`config.mk`:
```
export PLATFORM = asap7
export DESIGN_NAME = musb_mem_arbiter
export DESIGN_NICKNAME = d
export VERILOG_FILES = /design/src/rtl/musb_arb_pkg.sv /design/src/rtl/musb_arb_select.sv /design/src/rtl/musb_mem_arbiter.sv
export SDC_FILE = /design/constraint.sdc
export NUM_CORES = 1
export LEC_CHECK = 0
export BUFFER_PORTS_ARGS = -buffer_cell BUFx2_ASAP7_75t_R
export CAP_MARGIN = 5
export CORE_MARGIN = 1.2
export CORE_UTILIZATION = 26
export CORNER = TC
export DETAILED_ROUTE_END_ITERATION = 8
export GPL_ROUTABILITY_DRIVEN = 0
export GPL_TIMING_DRIVEN = 0
export PLACE_DENSITY = 0.87
export SLEW_MARGIN = 20
export SYNTH_ARGS = -nofsm -noshare
export SYNTH_HDL_FRONTEND = slang
export SYNTH_SLANG_ARGS = --single-unit
```
`constraint.sdc`:
```
# times in ps, capacitances in fF
create_clock -name clk -period 204 [get_ports clk]
set_clock_uncertainty 5 [all_clocks]
set_input_delay 40.8 -clock clk [delete_from_list [all_inputs] [get_ports clk]]
set_output_delay 40.8 -clock clk [all_outputs]
set_load 2 [all_outputs]
```
`src/rtl/musb_arb_pkg.sv`:
```
// Shared constants for the two-master memory arbiter: FSM state encoding and port indices.
package musb_arb_pkg;

   localparam logic [1:0] IDLE     = 2'd0;
   localparam logic [1:0] GRANT_M0 = 2'd1;
   localparam logic [1:0] GRANT_M1 = 2'd2;
   localparam logic [1:0] RELEASE  = 2'd3;

   localparam logic PORT_M0 = 1'b0;
   localparam logic PORT_M1 = 1'b1;

endpackage

```
`src/rtl/musb_arb_select.sv`:
```
// Combinational winner selection between the two masters.
// Tie policy: round-robin when MUSB_ARB_ROUND_ROBIN_EN is defined, otherwise m1 always wins.
module musb_arb_select
   import musb_arb_pkg::*;
(
   input  logic m0_enable,
   input  logic m1_enable,
   input  logic last_grant,
   output logic grant_valid,
   output logic grant_id
);

   // NOTE: every output gets a default first so no path through the block infers a latch.
   always_comb begin
      grant_valid = m0_enable | m1_enable;
      grant_id    = PORT_M0;
      if (m0_enable && m1_enable) begin
`ifdef MUSB_ARB_ROUND_ROBIN_EN
         grant_id = ~last_grant;
`else
         grant_id = PORT_M1;
`endif
      end else if (m1_enable) begin
         grant_id = PORT_M1;
      end
   end

`ifndef MUSB_ARB_ROUND_ROBIN_EN
   // Fixed priority ignores the grant history.
   logic unused_last_grant;
   assign unused_last_grant = last_grant;
`endif

endmodule

```
`src/rtl/musb_mem_arbiter.sv`:
```
// Two-master, one-slave memory arbiter: holds one master on the shared port until the slave
// completes, acks that master only, inserts one RELEASE bubble, then re-arbitrates.
module musb_mem_arbiter
   import musb_arb_pkg::*;
#(
   parameter int ADDR_WIDTH = 32,
   parameter int DATA       = 32
) (
   input  logic                  clk,
   input  logic                  rst,
   input  logic [ADDR_WIDTH-1:0] m0_address,
   input  logic [DATA-1:0]       m0_data_i,
   input  logic                  m0_wr,
   input  logic [DATA/8-1:0]     m0_byte_sel,
   input  logic                  m0_enable,
   output logic                  m0_ready,
   output logic [DATA-1:0]       m0_data_o,
   input  logic [ADDR_WIDTH-1:0] m1_address,
   input  logic [DATA-1:0]       m1_data_i,
   input  logic                  m1_wr,
   input  logic [DATA/8-1:0]     m1_byte_sel,
   input  logic                  m1_enable,
   output logic                  m1_ready,
   output logic [DATA-1:0]       m1_data_o,
   output logic [ADDR_WIDTH-1:0] mem_address,
   output logic [DATA-1:0]       mem_data_o,
   output logic                  mem_wr,
   output logic [DATA/8-1:0]     mem_byte_sel,
   output logic                  mem_enable,
   input  logic                  mem_ready,
   input  logic [DATA-1:0]       mem_data_i
);

   logic [1:0] state_q, state_d;
   logic       last_grant_q, last_grant_d;
   logic       grant_valid;
   logic       grant_id;

   musb_arb_select u_select (
      .m0_enable   (m0_enable),
      .m1_enable   (m1_enable),
      .last_grant  (last_grant_q),
      .grant_valid (grant_valid),
      .grant_id    (grant_id)
   );

   // NOTE: state is updated with non-blocking assignments so every flop samples pre-edge values.
   always_ff @(posedge clk) begin
      if (rst) begin
         state_q      <= IDLE;
         last_grant_q <= PORT_M1;
      end else begin
         state_q      <= state_d;
         last_grant_q <= last_grant_d;
      end
   end

   // The grant is only decided in IDLE; a dropped enable aborts without an ack.
   always_comb begin
      state_d      = state_q;
      last_grant_d = last_grant_q;
      case (state_q)
         IDLE: begin
            if (grant_valid) begin
               state_d      = (grant_id == PORT_M1) ? GRANT_M1 : GRANT_M0;
               last_grant_d = grant_id;
            end
         end
         GRANT_M0: begin
            if (!m0_enable)     state_d = IDLE;
            else if (mem_ready) state_d = RELEASE;
         end
         GRANT_M1: begin
            if (!m1_enable)     state_d = IDLE;
            else if (mem_ready) state_d = RELEASE;
         end
         default: state_d = IDLE;
      endcase
   end

   // Request and response muxes; everything idles at zero outside a grant.
   always_comb begin
      mem_enable   = 1'b0;
      mem_address  = '0;
      mem_data_o   = '0;
      mem_wr       = 1'b0;
      mem_byte_sel = '0;
      m0_ready     = 1'b0;
      m1_ready     = 1'b0;
      m0_data_o    = '0;
      m1_data_o    = '0;
      case (state_q)
         GRANT_M0: begin
            mem_enable   = m0_enable;
            mem_address  = m0_address;
            mem_data_o   = m0_data_i;
            mem_wr       = m0_wr;
            mem_byte_sel = m0_byte_sel;
            m0_ready     = m0_enable & mem_ready;
            if (m0_ready) m0_data_o = mem_data_i;
         end
         GRANT_M1: begin
            mem_enable   = m1_enable;
            mem_address  = m1_address;
            mem_data_o   = m1_data_i;
            mem_wr       = m1_wr;
            mem_byte_sel = m1_byte_sel;
            m1_ready     = m1_enable & mem_ready;
            if (m1_ready) m1_data_o = mem_data_i;
         end
         default: ;
      endcase
   end

endmodule
```
== Word-level counts from Yosys, hierarchy flattened ==
Index checks and enable logic that the tools add are counted.
Word-level totals
  latch bits: 0
  memories: 0
  output and inout port bits: 136
  register bits: 2
  bits in read-only memories: 0
  bits of input ports: 175
  RAM bits: 0
Operators by class
  add/subtract/negate cells: 0
  $mul: 0
  divide/modulo/power cells: 0
  reduce and logical (&&, ||, !) cells: 2
  shift operators: 0
  eq/ne operators: 3
  order comparisons: 0
  bitwise operators: 3
  mux-type cells: 19
Operator list (number)
  two-way mux 32 bit: 4
  case mux 32 bit (2 select lines): 2
  two-way mux 2 bit: 5
  case mux 4 bit (2 select lines): 1
  case mux 2 bit (3 select lines): 1
  two-way mux 1 bit: 4
  case mux 1 bit (2 select lines): 2
  AND 1 bit: 2
  == test 2 x 1 -> 1 bit (second input constant): 1
  == test 2 bit (second input constant): 1
  zero test 2 bit: 1
  inequality test 2 bit (second input constant): 1
  logical AND 1 bit: 1
  OR 1 bit: 1

== Logic depth before layout (Yosys ltp) ==
Gate-level depths: netlist (run 1).
  depth in word-level cells: 5
  depth in mapped cells: 5

== By module ==
A second synthesis (run 1) with hierarchy kept.
Second synthesis, totals
  cell total of the unflattened synthesis: 182
  area, all modules: 20.441 sq um
By module, submodules not included
  musb_mem_arbiter: area an instance 20.193 sq um, instances 1, seq. area each 0.875 sq um, cells each 180
  musb_arb_select: area an instance 0.248 sq um, instances 1, seq. area each 0.000 sq um, cells each 2

== Worst setup path after synthesis (run 1) ==
No wires, ideal clock.
  path kind: register -> output
  start: reg state_q[0]
  end: out mem_address[21]
  arrival: 176.9 ps
  setup slack: -18.7 ps
  cell stages (with the launch flop): 6
  cell sequence: DFFHQNx1 -> INVx3 -> AND2x4 -> BUFx12f -> BUFx12f -> AO22x2
On the way
  cells in the longest elaborated chain, start to end: 2
  elaborated cells on any way between the ends: 3
  those cells by class: eq/ne: 2; mux: 1
Ends and longest elaborated chain
  start, declared: RTL line musb_mem_arbiter.sv:34  | logic [1:0] state_q, state_d;
  start signal, assigned: RTL line musb_mem_arbiter.sv:53  | state_q <= state_d;
  == test 2 bit or == test 2 x 1 -> 1 bit (tied branches): RTL line musb_mem_arbiter.sv:92  | case (state_q)
  case mux 32 bit (2 select lines) (*): RTL line musb_mem_arbiter.sv:92
  end, declared: RTL line musb_mem_arbiter.sv:25  | output logic [ADDR_WIDTH-1:0] mem_address,
Mark *: on every way between the ends. The rest lies on a longest branch, timed or not.

== Worst setup path in the final report (run 1) ==
  start: reg state_q[1]
  end: out m1_data_o[27]
On the way
  cells in the longest elaborated chain, start to end: 2
Ends and longest elaborated chain
  == test 2 bit: RTL line musb_mem_arbiter.sv:92
  two-way mux 32 bit: RTL line musb_mem_arbiter.sv:92
  end, declared: RTL line musb_mem_arbiter.sv:24  | output logic [DATA-1:0] m1_data_o,
No other way between the ends.

==> report_table.html, run 1 <==
<table>
<tr><th>Metric</th><th>Value</th></tr>
<tr><th colspan="2">Yosys</th></tr>
<tr><td>Number of instances in the synthesized netlist</td><td>180</td></tr>
<tr><td>Total of warnings raised by yosys</td><td>1</td></tr>
<tr><td>Number of synthesized register bits</td><td>2</td></tr>
<tr><td>Cell with the most instances after synthesis</td><td>AND3x1_ASAP7_75t_R</td></tr>
<tr><td>Ys flop type</td><td>DFFHQNx1_ASAP7_75t_R</td></tr>
<tr><td>Synthesized netlist net count</td><td>355</td></tr>
<tr><td>Netlist area before placement</td><td>20.8 sq um</td></tr>
<tr><td>Cell type with the highest aggregate area in the netlist</td><td>AO22x2_ASAP7_75t_R</td></tr>
<tr><td>Fraction of synthesized cell area taken by the top area cell type</td><td>a little over two fifths</td></tr>
<tr><td>Yosys cell types</td><td>20</td></tr>
<tr><td>Portion of the post-synthesis area used by sequential elements</td><td>2.81%</td></tr>
<tr><td>Share of async-settable or async-resettable flops after synthesis</td><td>0%</td></tr>
<tr><td>Leading cell types by count after synthesis</td><td>65 x AND3x1_ASAP7_75t_R, 60 x AO22x2_ASAP7_75t_R, 12 x BUFx2_ASAP7_75t_R</td></tr>
<tr><td>Synth Area per Inst</td><td>0.116 sq um</td></tr>
<tr><td>Ranking of synthesized cells by area</td><td>AO22x2_ASAP7_75t_R 42%, AND3x1_ASAP7_75t_R 27%, AO22x1_ASAP7_75t_R 5.7%, BUFx2_ASAP7_75t_R 4.2%, AND2x4_ASAP7_75t_R 2.8%</td></tr>
<tr><th colspan="2">Setup path</th></tr>
<tr><td>CP Max Fanout</td><td>10</td></tr>
<tr><td>CP required</td><td>158 ps</td></tr>
<tr><td>Endpoint arrival time on the critical path</td><td>234 ps</td></tr>
<tr><td>Critical path buffers and inverters</td><td>3</td></tr>
<tr><td>Ordered cell list for the critical path</td><td>INVx2 &gt; AND3x4 &gt; BUFx12f &gt; AND3x4 &gt; BUFx6f</td></tr>
<tr><td>Startpoint type of the worst setup path</td><td>flip-flop</td></tr>
<tr><td>Worst-case reg-to-reg path depth</td><td>7</td></tr>
<tr><td>Critical path's slowest cell</td><td>DFFHQNx1_ASAP7_75t_R</td></tr>
<tr><td>Cell type group with the largest total delay on the critical path</td><td>simple AND/OR/NAND/NOR gates</td></tr>
<tr><td>Crit. Startpoint</td><td>state_q[1]$_SDFFE_PP0P_</td></tr>
<tr><td>Biggest cell delay along the critical path</td><td>a little under 70 ps</td></tr>
<tr><td>Total stage count of the critical path</td><td>5</td></tr>
<tr><td>Category of the worst setup path capture point</td><td>primary output</td></tr>
<tr><td>Category of the most critical setup path</td><td>reg2out</td></tr>
<tr><td>Startpoint of the worst register-to-register path</td><td>state_q[0]$_SDFFE_PP0P_</td></tr>
<tr><td>Most used cell, CP</td><td>AND3x4_ASAP7_75t_R</td></tr>
<tr><th colspan="2">Status</th></tr>
<tr><td>Failing checks</td><td>negative setup slack</td></tr>
<tr><td>Status</td><td>finished, violations left</td></tr>
<tr><th colspan="2">Placement</th></tr>
<tr><td>Total of buffers placed on input and output ports</td><td>310</td></tr>
<tr><td>Total placed cells including tap cells</td><td>554</td></tr>
<tr><td>Total half-perimeter wirelength after legalization and detailed placement</td><td>1.24 mm</td></tr>
<tr><th colspan="2">Finish</th></tr>
<tr><td>Flip-flop count of the largest register after layout</td><td>2</td></tr>
<tr><td>Largest register by flop count</td><td>state_q</td></tr>
<tr><td>Area delta synth-&gt;final</td><td>188%</td></tr>
<tr><td>Final-stage net count</td><td>slightly below 700</td></tr>
<tr><td>Count of filler cells inserted in the layout</td><td>303</td></tr>
<tr><td>Fraction of final layout cells with drive strength greater than 1</td><td>96.4%</td></tr>
<tr><td>Non-filler instance count after layout</td><td>approximately 570</td></tr>
<tr><td>Area taken by flip-flops and latches</td><td>0.598 sq um</td></tr>
<tr><td>Top flop regs</td><td>state_q: 2 flops</td></tr>
<tr><td>Count of inserted antenna diode cells</td><td>0</td></tr>
<tr><td>Footprint of the multi-input gates</td><td>about 24 sq um</td></tr>
<tr><th colspan="2">Pwr</th></tr>
<tr><td>Highest ir drop seen on vdd</td><td>1.52 mV</td></tr>
<tr><td>Total Power Consumption</td><td>0.284 mW</td></tr>
<tr><td>Lkg Pwr</td><td>82.9 nW</td></tr>
<tr><td>Power per cell area</td><td>between 4000 and 5000 nW/um^2</td></tr>
<tr><th colspan="2">GRT</th></tr>
<tr><td>Overall routing resource usage</td><td>12.8%</td></tr>
<tr><td>Global-route wire length before repair</td><td>2.06 mm</td></tr>
<tr><td>Gr ovfl total</td><td>0</td></tr>
<tr><td>Vias in the first global route</td><td>3810</td></tr>
<tr><td>Largest net degree at the start of global routing</td><td>11</td></tr>
<tr><th colspan="2">Detailed routing</th></tr>
<tr><td>1st-iter DRT viols</td><td>63</td></tr>
<tr><td>Via count</td><td>3822</td></tr>
<tr><td>DRC violation count after routing</td><td>0</td></tr>
<tr><td>DR vias/cell</td><td>6.73</td></tr>
<tr><td>Avg WL per Cell</td><td>2.88 um</td></tr>
<tr><td>DRT Pass-1 Iters</td><td>3</td></tr>
<tr><td>Routed wire length</td><td>1.63 mm</td></tr>
<tr><td>Total M3 wirelength after detailed routing</td><td>680 um</td></tr>
<tr><td>Post-route M2 wirelength</td><td>452 um</td></tr>
<tr><td>Antenna-violating nets left</td><td>0</td></tr>
<tr><td>M4 wire len</td><td>between 300 and 400 um</td></tr>
<tr><th colspan="2">Clock tree</th></tr>
<tr><td>Num CTS Buffers</td><td>3</td></tr>
<tr><td>H-tree levels</td><td>1</td></tr>
<tr><td>Maximum root-to-sink buffer count</td><td>2</td></tr>
<tr><td>CTS clk-pin slew, worst paths</td><td>around 8 ps</td></tr>
<tr><td>CTS tree</td><td>built</td></tr>
<tr><td>Sinks on the clock net</td><td>2</td></tr>
<tr><td>Clock root buffer master</td><td>BUFx2_ASAP7_75t_R</td></tr>
<tr><td>Clock latency of the later-clocked register in the worst-skew pair</td><td>33 ps</td></tr>
<tr><th colspan="2">STA</th></tr>
<tr><td>Final Setup Violations</td><td>roughly 140</td></tr>
<tr><td>Relative slew slack</td><td>80.9%</td></tr>
<tr><td>Portion of the clock cycle consumed by the worst path in the final layout</td><td>137%</td></tr>
<tr><td>Unrepaired setup endpoints after global routing</td><td>yes</td></tr>
<tr><td>Summed negative setup slack over all endpoints</td><td>-9806 ps</td></tr>
<tr><td>Number of endpoints with negative hold slack in the final report</td><td>0</td></tr>
<tr><td>Crit path time final</td><td>approximately 280 ps</td></tr>
<tr><td>Crit path setup slack, layout</td><td>-75.4 ps</td></tr>
<tr><td>Number of max-slew violations in the final report</td><td>0</td></tr>
<tr><td>Fmax</td><td>3580 MHz</td></tr>
<tr><td>Transition time of the tightest slew-check pin</td><td>61.1 ps</td></tr>
<tr><th colspan="2">Min path</th></tr>
<tr><td>Hold Path Cell Cnt</td><td>2</td></tr>
<tr><td>Source of the worst hold timing path</td><td>rst</td></tr>
<tr><td>Worst Hold Class</td><td>in2reg</td></tr>
<tr><th colspan="2">Floorplan</th></tr>
<tr><td>Chip width</td><td>11.3 um</td></tr>
<tr><td>Initial core utilization</td><td>27.2%</td></tr>
<tr><td>Die Y-Extent</td><td>11.3 um</td></tr>
<tr><td>Area inside the core boundary</td><td>76.5 sq um</td></tr>
<tr><td>Number of standard-cell rows in the floorplan</td><td>32</td></tr>
<tr><td>Number of placed I/O pins</td><td>311</td></tr>
<tr><td>Floorplan die area</td><td>129 sq um</td></tr>
<tr><th colspan="2">Run</th></tr>
<tr><td>Max-capacitance violation count</td><td>0</td></tr>
</table>
[repair_timing]
item	in CTS	in global routing
setup buffers	7	3
gates resized for setup	110	116
endpoints found under the setup margin	136	136
pin swaps	7	6
cloned	1	0
hold buffers	0	0
[worst paths after layout]
kind | end | slack (ps)
hold / removal | state_q[0]$_SDFFE_PP0P_ | 16
setup / recovery | m1_data_o[27] | -75
setup reg to reg | state_q[0]$_SDFFE_PP0P_ | -11
hold reg to reg | state_q[1]$_SDFFE_PP0P_ | 100
[cell usage in the layout (no fill, tap or decap), types with 2 or more instances in the layout]
master,count
BUFx2_ASAP7_75t_R,241
BUFx6f_ASAP7_75t_R,74
AO22x2_ASAP7_75t_R,65
AND3x4_ASAP7_75t_R,59
BUFx3_ASAP7_75t_R,25
BUFx12f_ASAP7_75t_R,9
AND3x1_ASAP7_75t_R,7
AND2x4_ASAP7_75t_R,4
AO22x1_ASAP7_75t_R,4
INVx1_ASAP7_75t_R,3
BUFx4f_ASAP7_75t_R,2
[per-stage QoR]
step                util [%]  worst slack, ps  instance area, sq um  hold slack (ps)
floorplan                  -            -18.7                  28.3             30.5
global placement        69.0            -46.1                  52.8             49.3
detailed placement      69.0            -47.7                  52.8             49.4
CTS                     73.9            -70.3                  56.5             12.9
global route            78.2            -79.9                  59.8             16.2
finish                  78.2            -75.4                  59.8             16.2
[area by class of cell]
type / count / share of cell area (%)
tap: 64 / 3.12
timing repair buffer: 321 / 48.6
sequential: 2 / 0.999
buffer: 27 / 6.41
inverter: 5 / 0.439
multi-input combinational: 146 / 40.0
clock buffer: 3 / 0.366
[where the power goes]
group	internal [mW]	switching [mW]
logic	0.145	0.104
registers	0.0127	0.00132
clock network	0.0147	0.00669
total	0.173	0.112
[worst register-to-register path, stage delays in order, from the launching register on]
cell and delay [ps]:
DFFHQNx2_ASAP7_75t_R 67, BUFx3_ASAP7_75t_R 25, BUFx6f_ASAP7_75t_R 16, NAND2x2_ASAP7_75t_R 8, OR3x1_ASAP7_75t_R 33, BUFx3_ASAP7_75t_R 20, BUFx3_ASAP7_75t_R 17, AOI21x1_ASAP7_75t_R 11
[kinds of logic (layout without fill, tap and decap cells)]
kind of cell | Yosys count | count (layout) | synth area share, %
buf+inv | 32 | 356 | 15.1
simple gates | 75 | 75 | 33.2
compound gates | 71 | 71 | 48.8
flops | 2 | 2 | 2.81
[routing by layer]
layer / global-route usage (%) / vias to the layer above / share of wire (%)
M1: - / 1363 / -
M2: 20.9 / 1852 / 28
M3: 25.1 / 457 / 42
M4: 10.9 / 150 / 20
M5: 6.28 / 0 / 10
M6: 0 / 0 / 0
M7: 0 / - / 0
(Power assumes the default switching activity.)
==> run 2: changes to the inputs <==
- RECOVER_POWER: unset -> 100
- SKIP_LAST_GASP: unset -> 1
==> run 2 against run 1 <==
  * The flow still finishes with violations (negative setup slack)
  * Critical endpoint is now m1_data_o[5]
  * Register-to-register slack is essentially flat
  * Power is 4.2% lower
  * Global-route usage fell by 0.79 points
  * Clock-buffer cell count unchanged
==> report_table.html, run 2 (same netlist as run 1, synthesis figures left out) <==
<table>
<tr><th>Metric</th><th>Value</th></tr>
<tr><th colspan="2">GRT</th></tr>
<tr><td>Layer with the highest usage after global routing</td><td>M3</td></tr>
<tr><td>M4 Use GR</td><td>10.8%</td></tr>
<tr><td>GR Layer Usage M2</td><td>19.7%</td></tr>
<tr><td>Largest net degree at the start of global routing</td><td>11</td></tr>
<tr><td>Gr ovfl total</td><td>0</td></tr>
<tr><td>M3 capacity usage during global routing</td><td>a little under a quarter</td></tr>
<tr><td>Overall routing resource usage</td><td>12.0%</td></tr>
<tr><td>Vias in the first global route</td><td>3791</td></tr>
<tr><td>Global-route wire length before repair</td><td>1.95 mm</td></tr>
<tr><th colspan="2">Pwr</th></tr>
<tr><td>Seq pwr share</td><td>5.1%</td></tr>
<tr><td>Highest ir drop seen on vdd</td><td>1.48 mV</td></tr>
<tr><td>Proportion of power drawn by combinational gates</td><td>87.1%</td></tr>
<tr><td>Switching component of the power</td><td>0.108 mW</td></tr>
<tr><td>Switching share of total power</td><td>39.5%</td></tr>
<tr><td>Lkg Pwr</td><td>68.7 nW</td></tr>
<tr><td>Internal power of the cells</td><td>0.165 mW</td></tr>
<tr><td>Power per cell area</td><td>4890 nW/um^2</td></tr>
<tr><td>Clock Power Share</td><td>7.8%</td></tr>
<tr><th colspan="2">Placement</th></tr>
<tr><td>Total of buffers placed on input and output ports</td><td>310</td></tr>
<tr><td>Pre-CTS setup slack</td><td>-47.7 ps</td></tr>
<tr><td>Total half-perimeter wirelength after legalization and detailed placement</td><td>1.24 mm</td></tr>
<tr><th colspan="2">Finish</th></tr>
<tr><td>Most used cells in the layout excluding fill and tap cells</td><td>298 x BUFx2_ASAP7_75t_R, 65 x AO22x2_ASAP7_75t_R, 59 x AND3x4_ASAP7_75t_R, 26 x BUFx3_ASAP7_75t_R, 17 x BUFx6f_ASAP7_75t_R</td></tr>
<tr><td>Area delta synth-&gt;final</td><td>168%</td></tr>
<tr><td>Count of inserted antenna diode cells</td><td>0</td></tr>
<tr><td>Fraction of final layout cells with drive strength greater than 1</td><td>between 90% and 100%</td></tr>
<tr><td>Flip-flop count of the largest register after layout</td><td>2</td></tr>
<tr><td>Most frequent standard cell in the layout excluding fill and tap cells</td><td>BUFx2_ASAP7_75t_R</td></tr>
<tr><td>Final-stage net count</td><td>between 600 and 700</td></tr>
<tr><td>Utilization after layout</td><td>72.9%</td></tr>
<tr><td>Top flop regs</td><td>state_q: 2 flops</td></tr>
<tr><td>Largest register by flop count</td><td>state_q</td></tr>
<tr><th colspan="2">STA</th></tr>
<tr><td>Worst hold-check slack</td><td>12.6 ps</td></tr>
<tr><td>Fmax</td><td>3610 MHz</td></tr>
<tr><td>Number of max-slew violations in the final report</td><td>0</td></tr>
<tr><td>Transition time of the tightest slew-check pin</td><td>about 57 ps</td></tr>
<tr><td>Relative slew slack</td><td>82.1%</td></tr>
<tr><td>Portion of the clock cycle consumed by the worst path in the final layout</td><td>136%</td></tr>
<tr><td>Final Setup Violations</td><td>137</td></tr>
<tr><td>Unrepaired setup endpoints after global routing</td><td>yes</td></tr>
<tr><td>Number of endpoints with negative hold slack in the final report</td><td>0</td></tr>
<tr><td>Crit path time final</td><td>277 ps</td></tr>
<tr><td>Crit path setup slack, layout</td><td>-73.0 ps</td></tr>
<tr><th colspan="2">Floorplan</th></tr>
<tr><td>Floorplan die area</td><td>between 100 and 150 sq um</td></tr>
<tr><td>Number of standard-cell rows in the floorplan</td><td>32</td></tr>
<tr><td>Number of placed I/O pins</td><td>a little over 300</td></tr>
<tr><td>Die Y-Extent</td><td>11.3 um</td></tr>
<tr><td>Chip width</td><td>11.3 um</td></tr>
<tr><td>Initial core utilization</td><td>27.2%</td></tr>
<tr><td>Area inside the core boundary</td><td>between 70 and 80 sq um</td></tr>
<tr><th colspan="2">Status</th></tr>
<tr><td>Failing checks</td><td>negative setup slack</td></tr>
<tr><td>Status</td><td>finished, violations left</td></tr>
<tr><th colspan="2">Setup path</th></tr>
<tr><td>Ordered cell list for the critical path</td><td>INVx2 &gt; AND3x4 &gt; BUFx12f &gt; AND3x4 &gt; BUFx2</td></tr>
<tr><td>Startpoint type of the worst setup path</td><td>flip-flop</td></tr>
<tr><td>Critical path buffers and inverters</td><td>3</td></tr>
<tr><td>Endpoint arrival time on the critical path</td><td>231 ps</td></tr>
<tr><td>CP required</td><td>approximately 160 ps</td></tr>
<tr><td>Category of the most critical setup path</td><td>reg2out</td></tr>
<tr><td>CP Max Fanout</td><td>10</td></tr>
<tr><td>Cell type group with the largest total delay on the critical path</td><td>simple AND/OR/NAND/NOR gates</td></tr>
<tr><td>Critical path's slowest cell</td><td>DFFHQNx1_ASAP7_75t_R</td></tr>
<tr><td>Category of the worst setup path capture point</td><td>primary output</td></tr>
<tr><td>Biggest cell delay along the critical path</td><td>65 ps</td></tr>
<tr><td>Most used cell, CP</td><td>AND3x4_ASAP7_75t_R</td></tr>
<tr><th colspan="2">Detailed routing</th></tr>
<tr><td>1st-iter DRT viols</td><td>26</td></tr>
<tr><td>DRC violation count after routing</td><td>0</td></tr>
<tr><td>Total M3 wirelength after detailed routing</td><td>between 500 and 600 um</td></tr>
<tr><td>M4 wire len</td><td>307 um</td></tr>
<tr><td>DRT Pass-1 Iters</td><td>2</td></tr>
<tr><td>Avg WL per Cell</td><td>2.54 um</td></tr>
<tr><td>Post-route M2 wirelength</td><td>~400 um</td></tr>
<tr><td>DR vias/cell</td><td>6.50</td></tr>
<tr><td>Via count</td><td>3701</td></tr>
<tr><td>Routed wire length</td><td>1.44 mm</td></tr>
<tr><td>Antenna-violating nets left</td><td>0</td></tr>
<tr><th colspan="2">Min path</th></tr>
<tr><td>Worst Hold Class</td><td>in2reg</td></tr>
<tr><th colspan="2">Clock tree</th></tr>
<tr><td>Clock latency of the later-clocked register in the worst-skew pair</td><td>about 33 ps</td></tr>
<tr><td>Hold_buf cts</td><td>0</td></tr>
<tr><td>H-tree levels</td><td>1</td></tr>
<tr><td>Maximum root-to-sink buffer count</td><td>2</td></tr>
<tr><td>Num CTS Buffers</td><td>3</td></tr>
<tr><td>CTS tree</td><td>built</td></tr>
<tr><td>CTS clk-pin slew, worst paths</td><td>between 7 and 8 ps</td></tr>
<tr><td>Sinks on the clock net</td><td>2</td></tr>
<tr><td>Clock root buffer master</td><td>BUFx2_ASAP7_75t_R</td></tr>
<tr><th colspan="2">Run</th></tr>
<tr><td>Max-capacitance violation count</td><td>0</td></tr>
</table>
## run 2: cell types whose count changed in the layout (fill, tap and decap cells not counted), sizes merged
| cell | delta |
|---|---|
| BUF | +1 |
## run 2: path summary, 6_finish.rpt
| check | start | to | slack, ps | cells past startpoint |
|---|---|---|---|---|
| worst max-delay path | state_q[1]$_SDFFE_PP0P_ | m1_data_o[5] | -73 | 5 |
| worst min-delay path | rst | state_q[0]$_SDFFE_PP0P_ | 13 | 2 |
| worst max register to register | state_q[0]$_SDFFE_PP0P_ | state_q[0]$_SDFFE_PP0P_ | -11 | 7 |
| worst min register to register | state_q[0]$_SDFFE_PP0P_ | state_q[1]$_SDFFE_PP0P_ | 98 | 3 |
## run 2: cell type report
type	instances	area, sq um
repair buffers	322	25.0
well taps	64	1.87
clock buffers	3	0.219
fillers	336	20.8
flip-flops and latches	2	0.598
plain buffers	27	3.83
multi-input cells	146	24.0
inverters	5	0.262
## run 2: per-layer routing
metal / vias to the layer above / share of wire [%]
M3: 419 / 40
M5: 0 / 11
M4: 150 / 21
M1: 1365 / -
M7: - / 0
M6: 0 / 0
M2: 1767 / 27
## run 2: power groups by stage
stage          sequential (mW)  clock, mW  combinational (mW)
2_1_floorplan           0.0140          0               0.108
3_3_place_gp            0.0141          0               0.217
3_5_place_dp            0.0142          0               0.219
4_1_cts                 0.0139     0.0210               0.231
5_1_grt                 0.0140     0.0224               0.245
6_report                0.0139     0.0212               0.237
## run 2: repair_timing
item                                    CTS  global route
gates cloned                              1             1
setup buffers                             7             3
endpoints found under the setup margin  136           136
gates resized for setup                  31            29
pin swaps                                 6             7
## run 2: stage by stage
step                cells  total power, mW  setup TNS [ps]  cell area [sq um]
finish                569            0.273           -9424               55.8
CTS                   565            0.266           -9253               54.5
global route          569            0.282          -10162               55.8
floorplan             180            0.123           -1297               28.3
global placement      554            0.231           -4821               52.8
detailed placement    554            0.234           -4948               52.8
==> run 3: changes to the inputs <==
- PLACE_DENSITY: 0.87 -> 0.8
==> run 3 against run 2 <==
  * The flow still finishes with violations (negative setup slack)
  * Power increased by 3.7%
  * First-iteration DRC count increased to 2.5 times the previous value
  * Register-to-register slack gained 23 ps
  * Critical path type unchanged
  * Final cell count did not move
  * Critical path depth is the same
  * Die area unchanged
==> report_table.html, run 3 (same netlist as run 1, synthesis figures left out) <==
<table>
<tr><th>Metric</th><th>Value</th></tr>
<tr><th colspan="2">Floorplan</th></tr>
<tr><td>Chip width</td><td>11.3 um</td></tr>
<tr><td>Initial core utilization</td><td>between 20% and 30%</td></tr>
<tr><td>Number of standard-cell rows in the floorplan</td><td>32</td></tr>
<tr><td>Number of placed I/O pins</td><td>about 310</td></tr>
<tr><td>Area inside the core boundary</td><td>76.5 sq um</td></tr>
<tr><td>Floorplan die area</td><td>129 sq um</td></tr>
<tr><td>Die Y-Extent</td><td>11.3 um</td></tr>
<tr><th colspan="2">Pwr</th></tr>
<tr><td>Highest ir drop seen on vdd</td><td>1.32 mV</td></tr>
<tr><td>Proportion of power drawn by combinational gates</td><td>87.4%</td></tr>
<tr><td>Lkg Pwr</td><td>73.3 nW</td></tr>
<tr><td>Switching component of the power</td><td>0.109 mW</td></tr>
<tr><td>Clock Power Share</td><td>7.7%</td></tr>
<tr><td>Switching share of total power</td><td>38.7%</td></tr>
<tr><td>Power per cell area</td><td>approximately 5000 nW/um^2</td></tr>
<tr><td>Seq pwr share</td><td>4.9%</td></tr>
<tr><td>Internal power of the cells</td><td>0.173 mW</td></tr>
<tr><th colspan="2">GRT</th></tr>
<tr><td>Vias in the first global route</td><td>roughly 3700</td></tr>
<tr><td>Overall routing resource usage</td><td>about 13%</td></tr>
<tr><td>Gr ovfl total</td><td>0</td></tr>
<tr><td>Largest net degree at the start of global routing</td><td>11</td></tr>
<tr><td>Global-route wire length before repair</td><td>2.05 mm</td></tr>
<tr><th colspan="2">Detailed routing</th></tr>
<tr><td>Antenna-violating nets left</td><td>0</td></tr>
<tr><td>Avg WL per Cell</td><td>2.60 um</td></tr>
<tr><td>Via count</td><td>3643</td></tr>
<tr><td>Post-route M2 wirelength</td><td>431 um</td></tr>
<tr><td>M4 wire len</td><td>316 um</td></tr>
<tr><td>DRT Pass-1 Iters</td><td>4</td></tr>
<tr><td>1st-iter DRT viols</td><td>between 60 and 70</td></tr>
<tr><td>DRC violation count after routing</td><td>0</td></tr>
<tr><td>Routed wire length</td><td>roughly 1.5 mm</td></tr>
<tr><td>Total M3 wirelength after detailed routing</td><td>582 um</td></tr>
<tr><td>Top sig layer</td><td>M5</td></tr>
<tr><td>DR vias/cell</td><td>6.40</td></tr>
<tr><th colspan="2">Clock tree</th></tr>
<tr><td>Num CTS Buffers</td><td>3</td></tr>
<tr><td>Clock latency of the later-clocked register in the worst-skew pair</td><td>around 33 ps</td></tr>
<tr><td>H-tree levels</td><td>1</td></tr>
<tr><td>Sinks on the clock net</td><td>2</td></tr>
<tr><td>Clock root buffer master</td><td>BUFx2_ASAP7_75t_R</td></tr>
<tr><td>CTS tree</td><td>built</td></tr>
<tr><td>Maximum root-to-sink buffer count</td><td>2</td></tr>
<tr><td>CTS clk-pin slew, worst paths</td><td>8 ps</td></tr>
<tr><td>Hold_buf cts</td><td>0</td></tr>
<tr><th colspan="2">Setup path</th></tr>
<tr><td>Worst-case reg-to-reg path depth</td><td>5</td></tr>
<tr><td>CP Max Fanout</td><td>10</td></tr>
<tr><td>Category of the worst setup path capture point</td><td>primary output</td></tr>
<tr><td>Crit. Startpoint</td><td>state_q[1]$_SDFFE_PP0P_</td></tr>
<tr><td>Endpoint arrival time on the critical path</td><td>235 ps</td></tr>
<tr><td>Ordered cell list for the critical path</td><td>INVx2 &gt; AND3x4 &gt; BUFx12f &gt; AND3x4 &gt; BUFx2</td></tr>
<tr><td>Critical path buffers and inverters</td><td>3</td></tr>
<tr><td>Startpoint of the worst register-to-register path</td><td>state_q[0]$_SDFFE_PP0P_</td></tr>
<tr><td>Worst reg2reg path endpoint</td><td>state_q[1]$_SDFFE_PP0P_</td></tr>
<tr><td>Critical path's slowest cell</td><td>DFFHQNx1_ASAP7_75t_R</td></tr>
<tr><td>Biggest cell delay along the critical path</td><td>66 ps</td></tr>
<tr><td>CP required</td><td>about 160 ps</td></tr>
<tr><td>Startpoint type of the worst setup path</td><td>flip-flop</td></tr>
<tr><td>Cell type group with the largest total delay on the critical path</td><td>simple AND/OR/NAND/NOR gates</td></tr>
<tr><td>Most used cell, CP</td><td>AND3x4_ASAP7_75t_R</td></tr>
<tr><td>Category of the most critical setup path</td><td>reg2out</td></tr>
<tr><td>Setup slack on the worst flop-to-flop path</td><td>12 ps</td></tr>
<tr><th colspan="2">Finish</th></tr>
<tr><td>Flip-flop count of the largest register after layout</td><td>2</td></tr>
<tr><td>Fraction of final layout cells with drive strength greater than 1</td><td>between 90% and 100%</td></tr>
<tr><td>Count of filler cells inserted in the layout</td><td>379</td></tr>
<tr><td>Largest register by flop count</td><td>state_q</td></tr>
<tr><td>Most used cells in the layout excluding fill and tap cells</td><td>282 x BUFx2_ASAP7_75t_R, 69 x AO22x2_ASAP7_75t_R, 59 x AND3x4_ASAP7_75t_R, 38 x BUFx6f_ASAP7_75t_R, 20 x BUFx3_ASAP7_75t_R</td></tr>
<tr><td>Count of inserted antenna diode cells</td><td>0</td></tr>
<tr><td>Utilization after layout</td><td>74.9%</td></tr>
<tr><td>Cell area after layout</td><td>57.3 sq um</td></tr>
<tr><td>Area delta synth-&gt;final</td><td>176%</td></tr>
<tr><td>Top flop regs</td><td>state_q: 2 flops</td></tr>
<tr><td>Final-stage net count</td><td>682</td></tr>
<tr><td>Non-filler instance count after layout</td><td>569</td></tr>
<tr><td>Most frequent standard cell in the layout excluding fill and tap cells</td><td>BUFx2_ASAP7_75t_R</td></tr>
<tr><th colspan="2">Status</th></tr>
<tr><td>Failing checks</td><td>negative setup slack</td></tr>
<tr><td>Status</td><td>finished, violations left</td></tr>
<tr><th colspan="2">STA</th></tr>
<tr><td>Transition time of the tightest slew-check pin</td><td>58.0 ps</td></tr>
<tr><td>Final Setup Violations</td><td>136</td></tr>
<tr><td>Crit path time final</td><td>281 ps</td></tr>
<tr><td>Number of max-slew violations in the final report</td><td>0</td></tr>
<tr><td>Portion of the clock cycle consumed by the worst path in the final layout</td><td>138%</td></tr>
<tr><td>Relative slew slack</td><td>roughly four fifths</td></tr>
<tr><td>Unrepaired setup endpoints after global routing</td><td>yes</td></tr>
<tr><td>Number of endpoints with negative hold slack in the final report</td><td>0</td></tr>
<tr><td>Crit path setup slack, layout</td><td>-77.3 ps</td></tr>
<tr><td>Fmax</td><td>3560 MHz</td></tr>
<tr><th colspan="2">Min path</th></tr>
<tr><td>Hold Path Cell Cnt</td><td>2</td></tr>
<tr><td>Worst Hold Class</td><td>in2reg</td></tr>
<tr><td>Source of the worst hold timing path</td><td>rst</td></tr>
<tr><td>Hold path endpoint</td><td>state_q[0]$_SDFFE_PP0P_</td></tr>
<tr><th colspan="2">Placement</th></tr>
<tr><td>Total half-perimeter wirelength after legalization and detailed placement</td><td>1.23 mm</td></tr>
<tr><td>Cell area after placement</td><td>between 50 and 60 sq um</td></tr>
<tr><td>Total of buffers placed on input and output ports</td><td>between 300 and 400</td></tr>
<tr><td>Total placed cells including tap cells</td><td>554</td></tr>
<tr><th colspan="2">Run</th></tr>
<tr><td>Max-capacitance violation count</td><td>0</td></tr>
</table>
==> run 3: changes by cell type in the layout (fill, tap and decap cells not counted) <==
cell / previous run / this run
AO22x1_ASAP7_75t_R: 4 / 0
BUFx2_ASAP7_75t_R: 298 / 282
AO22x2_ASAP7_75t_R: 65 / 69
BUFx6f_ASAP7_75t_R: 17 / 38
BUFx4_ASAP7_75t_R: 0 / 1
BUFx3_ASAP7_75t_R: 26 / 20
==> run 3: metal layers <==
layer	GRT usage, %	vias up
M4	11.5	144
M1	-	1365
M7	0	-
M3	23.8	406
M5	6.15	0
M2	22.4	1728
M6	0	0
==> run 3: power groups by stage <==
stage	logic, mW	registers, mW	clock network, mW
final	0.247	0.0140	0.0217
after global routing	0.256	0.0140	0.0232
after CTS	0.241	0.0140	0.0219
after detailed placement	0.219	0.0142	0
after global placement	0.217	0.0141	0
after floorplan	0.108	0.0140	0
==> run 3: worst max path at each step <==
stage                                 end  slack [ps]  cells past startpoint
after detailed placement  mem_address[30]         -48                      6
after CTS                    m1_data_o[4]         -75                      5
after floorplan           mem_address[21]         -19                      5
final                        m1_data_o[6]         -77                      5
after global routing        m1_data_o[28]         -81                      5
after global placement    mem_address[30]         -46                      6
==> run 3: final cells by class <==
class | count | area (sq um) | area share, %
multi-input combinational | 146 | 24.0 | 41.9
sequential | 2 | 0.598 | 1.04
tap | 64 | 1.87 | 3.26
timing repair buffer | 323 | 26.3 | 45.8
buffer | 26 | 4.07 | 7.10
clock buffer | 3 | 0.219 | 0.382
inverter | 5 | 0.262 | 0.458
==> run 3: timing repair <==
action,4_1_cts,5_1_grt
setup endpoints to repair,136,136
setup buffers,7,3
pin swaps,15,9
cloned,2,1
gates resized for setup,78,31
==> run 3: stage by stage <==
step	setup TNS, ps	setup WS (ps)	power [mW]	hold slack (ps)
2_1_floorplan	-1297	-18.7	0.123	30.5
3_3_place_gp	-4780	-46.5	0.231	49.3
3_5_place_dp	-4927	-47.9	0.233	49.5
4_1_cts	-9446	-75.1	0.277	11.7
5_1_grt	-10139	-81.2	0.293	12.0
6_report	-9476	-77.3	0.283	11.8
